[config.mk]
export PLATFORM = ihp-sg13g2
export DESIGN_NAME = fetch_buffer
export DESIGN_NICKNAME = d
export VERILOG_FILES = /design/src/rtl/fetch_buffer_pkg.sv /design/src/rtl/fetch_buffer.sv
export SDC_FILE = /design/constraint.sdc
export NUM_CORES = 2
export LEC_CHECK = 0
export BUFFER_PORTS_ARGS = -buffer_cell sg13g2_buf_2
export CORE_MARGIN = 24
export CORE_UTILIZATION = 60
export CTS_BUF_LIST = sg13g2_buf_2
export CTS_CLUSTER_SIZE = 4
export DETAILED_ROUTE_END_ITERATION = 12
export GPL_ROUTABILITY_DRIVEN = 0
export GPL_TIMING_DRIVEN = 0
export PLACE_DENSITY = 0.82
export REMOVE_ABC_BUFFERS = 1
export SYNTH_ARGS = -nofsm -noshare
export SYNTH_HDL_FRONTEND = slang
export SYNTH_SLANG_ARGS = --single-unit
[constraint.sdc]
create_clock -name clk -period 4 [get_ports clk]
set_input_delay 0.2 -clock clk [delete_from_list [all_inputs] [get_ports clk]]
set_output_delay 0.2 -clock clk [all_outputs]
set_load 0.02 [all_outputs]
[src/rtl/fetch_buffer_pkg.sv]
// Shared IF/ID definitions: exception codes and the fetched-instruction record
// carried through the fetch buffer and across the IF/ID boundary.
package fetch_buffer_pkg;

    typedef enum logic [3:0] {
        EXC_NONE = 4'd0,
        EXC_ADEF = 4'd1,
        EXC_TLBR = 4'd2,
        EXC_PIF  = 4'd3,
        EXC_PPI  = 4'd4,
        EXC_INE  = 4'd5,
        EXC_SYS  = 4'd6,
        EXC_BRK  = 4'd7
    } exception_t;

    typedef struct packed {
        logic [31:0] pc;
        logic [31:0] inst;
        logic        pred_branch_taken;
        logic [31:0] pred_branch_target;
        logic        have_exception;
        exception_t  exception_type;
    } fetch_entry_t;

endpackage

[src/rtl/fetch_buffer.sv]
// Circular IF->ID instruction queue: up to 2 pushes and 2 pops per cycle,
// two oldest entries presented as decode slots a and b.
module fetch_buffer
    import fetch_buffer_pkg::*;
#(
    parameter int DEPTH = 8
) (
    input  logic                       clk,
    input  logic                       reset,
    input  logic                       flush,
    input  logic                       in0_valid,
    input  fetch_entry_t               in0_entry,
    input  logic                       in1_valid,
    input  fetch_entry_t               in1_entry,
    output logic                       fb_allowin,
    input  logic [1:0]                 consume,
    output logic                       a_valid,
    output fetch_entry_t               a_entry,
    output logic                       b_valid,
    output fetch_entry_t               b_entry,
    output logic [$clog2(DEPTH):0]     count
);

    localparam int PW = $clog2(DEPTH);
    localparam int CW = PW + 1;

    fetch_entry_t  mem [DEPTH];
    logic [PW-1:0] head_q, tail_q;
    logic [CW-1:0] count_q;
    logic [1:0]    n_push, n_pop;

    // Registered count only, so decode's consume never reaches fetch combinationally.
    assign fb_allowin = count_q <= CW'(DEPTH - 2);

    always_comb begin
        n_push = 2'd0;
        if (fb_allowin && in0_valid)
            n_push = in1_valid ? 2'd2 : 2'd1;
        n_pop = (consume == 2'd3) ? 2'd2 : consume;
        if (CW'(n_pop) > count_q)
            n_pop = count_q[1:0];
    end

    always_ff @(posedge clk) begin
        if (reset) begin
            head_q  <= '0;
            tail_q  <= '0;
            count_q <= '0;
        end else if (flush) begin
            head_q  <= '0;
            tail_q  <= '0;
            count_q <= '0;
        end else begin
            head_q  <= head_q + PW'(n_pop);
            tail_q  <= tail_q + PW'(n_push);
            count_q <= count_q + CW'(n_push) - CW'(n_pop);
        end
    end

    // Storage carries no reset; only slots being pushed are written.
    always_ff @(posedge clk) begin
        if (!reset && !flush && n_push != 2'd0) begin
            mem[tail_q] <= in0_entry;
            if (n_push == 2'd2)
                mem[tail_q + PW'(1)] <= in1_entry;
        end
    end

    assign count   = count_q;
    assign a_valid = count_q != '0;
    assign b_valid = count_q >= CW'(2);
    assign a_entry = mem[head_q];
    assign b_entry = mem[head_q + PW'(1)];

`ifndef SYNTHESIS
    always @(posedge clk) begin
        if (!reset && !flush) begin
            assert ({{(CW-2){1'b0}}, consume} <= count_q);
            assert (!(in1_valid && !in0_valid));
            assert (!(in0_valid && !fb_allowin));
        end
    end
`endif

endmodule
Word level (Yosys, flattened, before mapping)

Memory sizes are Yosys's and may differ from the RTL's. A register that Yosys moved wholly into a read port is not among the register bits.
Index checks and enable logic that the tools add are counted.

Register bits: 10
Memory bits (writable): 816
Input bits: 211
Output and inout bits: 211
Word-level logic and storage cells: 33
Memories: 1

Add/subtract/negate cells: 6
Magnitude comparators: 3
Equal/unequal tests: 2
Muxes and demuxes: 10
Reduce and logical (&&, ||, !) cells: 8

Memories:

| name | words | width | rd ports | clocked after memory_dff | wr ports | RTL line           | RTL |
|---|---|---|---|---|---|---|---|
| mem  | 8     | 102   | 2        | 1                        | 2        | fetch_buffer.sv:27 | `fetch_entry_t mem [DEPTH];` |

Operators by type and width:

| cell                                                                                 | number |
|---|---|
| 2-bit 2-to-1 mux                                                                     | 4 |
| 3-bit by 1-bit adder with 3-bit output (second input constant)                       | 2 |
| 3-bit by 2-bit adder with 3-bit output                                               | 2 |
| 1-bit 2-to-1 mux                                                                     | 5 |
| 4-bit by 2-bit adder with 4-bit output                                               | 1 |
| 2-bit equality test (second input constant)                                          | 2 |
| 4-bit by 2-bit greater-or-equal comparator with 1-bit output (second input constant) | 1 |
| 2-bit by 4-bit > comparator with 1-bit output                                        | 1 |
| 4-bit by 3-bit less-or-equal comparator with 1-bit output (second input constant)    | 1 |
| 4-bit nonzero test                                                                   | 1 |
| 4-bit by 2-bit subtractor with 4-bit output                                          | 1 |
| 1-bit logical AND                                                                    | 3 |
| 3-bit 2-to-1 mux                                                                     | 1 |
| 1-bit logical NOT                                                                    | 2 |
| 2-bit nonzero test                                                                   | 1 |
| 2-bit OR reduction                                                                   | 1 |

Logic depth before layout (Yosys ltp)

Depth in word-level cells: 7
Gate-level depth with buffers: 13
Depth with buffers taken out: 6

Least setup slack after synthesis

OpenSTA, ideal clock, no wires.

Kind: register to output
From: reg head_q[1] (netlist name)
To: out a_entry[16] (netlist name)
Arrival time: 1.161 ns
Data required time: 3.800 ns
Path slack: 2.639 ns
Cell stages (with the launch flop): 7
Path buffers: 4
Cell sequence: dfrbpq_1 > buf_4 > buf_2 > buf_2 > buf_2 > mux4_1 > mux2_1

RTL lines:

| element       | RTL line           | RTL |
|---|---|---|
| end, declared | fetch_buffer.sv:18 | `output fetch_entry_t a_entry,` |

==> metrics.md <==
| Metric | Value |
|---|---|
| Chip Width | `roughly 430 um` |
| Die area | `~190,000 um2` |
| Initial antenna violation count | `6` |
| Sequential Power Share | `0.637` |
| Clock Tree Buf Depth | `4` |
| Drt first pass iters | `5` |
| Total setup buffers inserted after CTS | `0` |
| Worst EP required | `4.65 ns` |
| Max-fanout violation count | `1` |
| DRC errors left | `0` |
| Global route hottest layer | `Metal2` |
| Max VDD drop | `4878 uV` |
| Worst hold slack | `roughly 0.087 ns` |
| Syn avg cell area | `18.09 um2` |
| Failing checks | `fanout limit` |
| Global routing usage on Metal4 | `0.03155` |
| Post-Syn Area | `89,130 um2` |
| Sw frac | `0.2276` |
| Setup crit end kind | `flip-flop` |
| Clk pin slew, worst setup/hold paths | `0.06 ns` |
| Worst Setup Start Kind | `flip-flop` |
| Final net count | `7,226` |
| H-tree depth | `5` |
| Clock period minus final worst setup slack | `between 3 and 4 ns` |
| Leakage | `3208 nW` |
| Starting Density | `0.6065` |
| Pwr Density | `183.2 nW/um2` |
| Fmax | `0.2596 GHz` |
| Combinational fraction of design power | `0.180` |
| WL final | `287,900 um` |
| Sequential cell area fraction in the yosys report | `0.4541` |
| Grt Metal2 use | `0.4283` |
| WS Path Type | `flip-flop to flip-flop` |
| Crit-path max FO | `8` |
| Core box area | `147,000 um2` |
| Metal3 Use GR | `0.2707` |
| DPL Wire Length | `between 150,000 and 200,000 um` |
| Post-Synthesis Cells | `4,926` |
| First-pass GRT wire length | `382,300 um` |
| Vias in the first global route | `45,204` |
| Slew at the pin with the worst max-slew slack | `approximately 0.60 ns` |
| DIE HEIGHT | `433.4 um` |
| CTS sink count | `826` |
| GR Overflow Total | `0` |
| Wire per inst | `40.86 um` |
| Maxcap violations | `0` |
| Status | `finished with violations` |
| Yosys cell types | `33` |
| Internal | `~15 mW` |
| Detailed Route Iter0 Violations | `5,979` |
| Final Setup Violations | `0` |
| CTS tree | `built` |
| Arrival time at the worst endpoint | `4.50 ns` |
| Clock root cell | `buf_2` |
| Tap Count | `0` |
| Worst hold path type | `input pin to flip-flop` |
| Fin cells | `~7,000` |
| Port Buf Inserts | `421` |
| Total negative setup slack | `0 ns` |
| DRT antenna net count | `0` |
| Clock share of power | `0.183` |
| Max Slew Vio Count | `0` |
| GRT Total Usage | `0.1787` |
| Clock Skews | `0.04416 ns` |
| Main synth FF type | `dfrbpq_1` |
| CTS Buf Count | `260` |
| Net Sw Power | `4.519 mW` |
| Routed vias | `49,950` |
| Fillers | `5,998` |
| Largest net degree at the start of global routing | `17` |
| Fraction of layout cells with a size suffix above 1 | `0.1132` |
| Final period utilization | `0.9631` |
| Placed instance count | `6,140` |
| Slew margin rel. | `0.7624` |
| Syn-to-layout area delta | `21.59%` |
| Vias per Instance | `7.090` |
| Register bit count reported by yosys | `roughly 830` |
| Worst-Skew Late Latency | `0.81 ns` |
| Synth Warn # | `1` |
| Std-Cell Rows | `101` |
| Ports | `422` |
| Final hold violations | `0` |
flip-flops by register name, summed over array words and instances, names as in the netlist:
signal and cells:
tail_q 3, head_q 3, mem 816, count 4
layout by cell type (no fill, tap or decap), drive strengths merged:
cell type    instances
a21o                 4
a21oi               59
a221oi               2
a22oi              845
and2                26
antennanp            3
buf               1305
dfrbpq             826
dlygate4sd3        613
inv                 23
mux2               535
mux4               204
nand2             1643
nand2b               8
nand3                4
nand3b               2
nand4                3
nor2                53
nor2b                3
nor3                 9
nor4                 4
o21ai               30
or2                  3
or3                  1
tiehi              826
xnor2               10
xor2                 1
area by class of cell:
type	count	area [um2]	share of cell area
Antenna cell	3	16.33	0.0001507
Clock buffer	273	2477	0.02285
Clock inverter	16	90.72	0.0008371
Inverter	7	38.10	0.0003516
Multi-Input combinational cell	3449	41010	0.3784
Sequential cell	826	40460	0.3734
Tie cell	826	5995	0.05532
Timing Repair Buffer	1645	18290	0.1687
synth_stat cells (7+ instances only):
cell | instances | area [um2]
nor3_2 | 7 | 114.3
nor2_1 | 46 | 333.8
buf_2 | 156 | 1415
xnor2_1 | 10 | 145.2
buf_4 | 107 | 1553
nor2_2 | 7 | 76.20
a21oi_1 | 59 | 535.2
buf_1 | 287 | 2083
inv_1 | 7 | 38.10
a22oi_1 | 845 | 9167
and2_1 | 26 | 235.9
nand2_1 | 1573 | 11420
dfrbpq_1 | 826 | 40460
mux4_1 | 204 | 7773
o21ai_1 | 30 | 272.2
buf_16 | 17 | 771.1
nand2b_1 | 8 | 72.58
nand2_2 | 70 | 762.0
mux2_1 | 535 | 9707
buf_8 | 76 | 1793
worst paths after layout:
check / from / end / slack (ns) / cells after the start
hold reg to reg: mem[3][17]$_DFFE_PP_ / mem[3][17]$_DFFE_PP_ / 0.29 / 2
hold / removal: in0_entry[9] / mem[6][9]$_DFFE_PP_ / 0.09 / 4
setup reg to reg: count[0]$_SDFF_PP0_ / mem[2][32]$_DFFE_PP_ / 0.15 / 13
setup / recovery: count[0]$_SDFF_PP0_ / mem[2][32]$_DFFE_PP_ / 0.15 / 13
per-stage QoR:
step	utilization	total power, mW	cell area (um2)	worst slack (ns)
5_1_grt	0.7374	20.33	108400	-0.05554
2_1_floorplan	-	15.84	87500	-8.865
4_1_cts	0.7074	19.35	104000	0.09772
3_3_place_gp	0.6214	17.45	91320	-16.98
3_5_place_dp	0.6516	15.91	95760	0.3068
6_report	0.7374	19.86	108400	0.1476
per-layer routing:
layer   routed length (um)  part of all wire
Metal2              128000              0.44
Metal3              116700              0.41
Metal4               40990              0.14
Metal5                2151            0.0075
power by group through the flow:
stage	registers [mW]	clock network, mW	logic, mW
after floorplan	12.8	0	3.07
after global placement	12.9	0	4.57
after detailed placement	12.8	0	3.13
after CTS	12.6	3.41	3.33
after global routing	12.7	3.85	3.80
final	12.6	3.63	3.58
cell families (layout without fill, tap and decap cells):
logic type      Yosys count  in the layout  synth area share
flops                   826            826            0.4541
buf+inv                 650           1941           0.08589
simple gates           1759           1759            0.1491
other cells               1            829        0.00008145
xor+xnor                 11             11          0.001792
compound gates          940            940            0.1128
mux                     739            739            0.1962
critical path, cell delays in order (launching register included):
cell and delay [ns]:
dfrbpq_1 0.22, buf_1 0.19, nand3_1 0.30, nand2b_1 0.26, nor4_2 0.15, buf_1 0.26
buf_1 0.28, nor2_2 0.21, buf_1 0.36, buf_1 0.44, buf_1 0.46, buf_1 0.40
nand2_2 0.12, nand2_1 0.06
repair_timing:
action                                 4_1_cts  5_1_grt
resized for setup                            9        3
pin swaps                                    0        0
cloned                                       0        0
endpoints found under the hold margin      826      605
hold buffers                               344      269
setup endpoints to repair                   35       49
No activity file was read; power rests on OpenSTA's default activity.
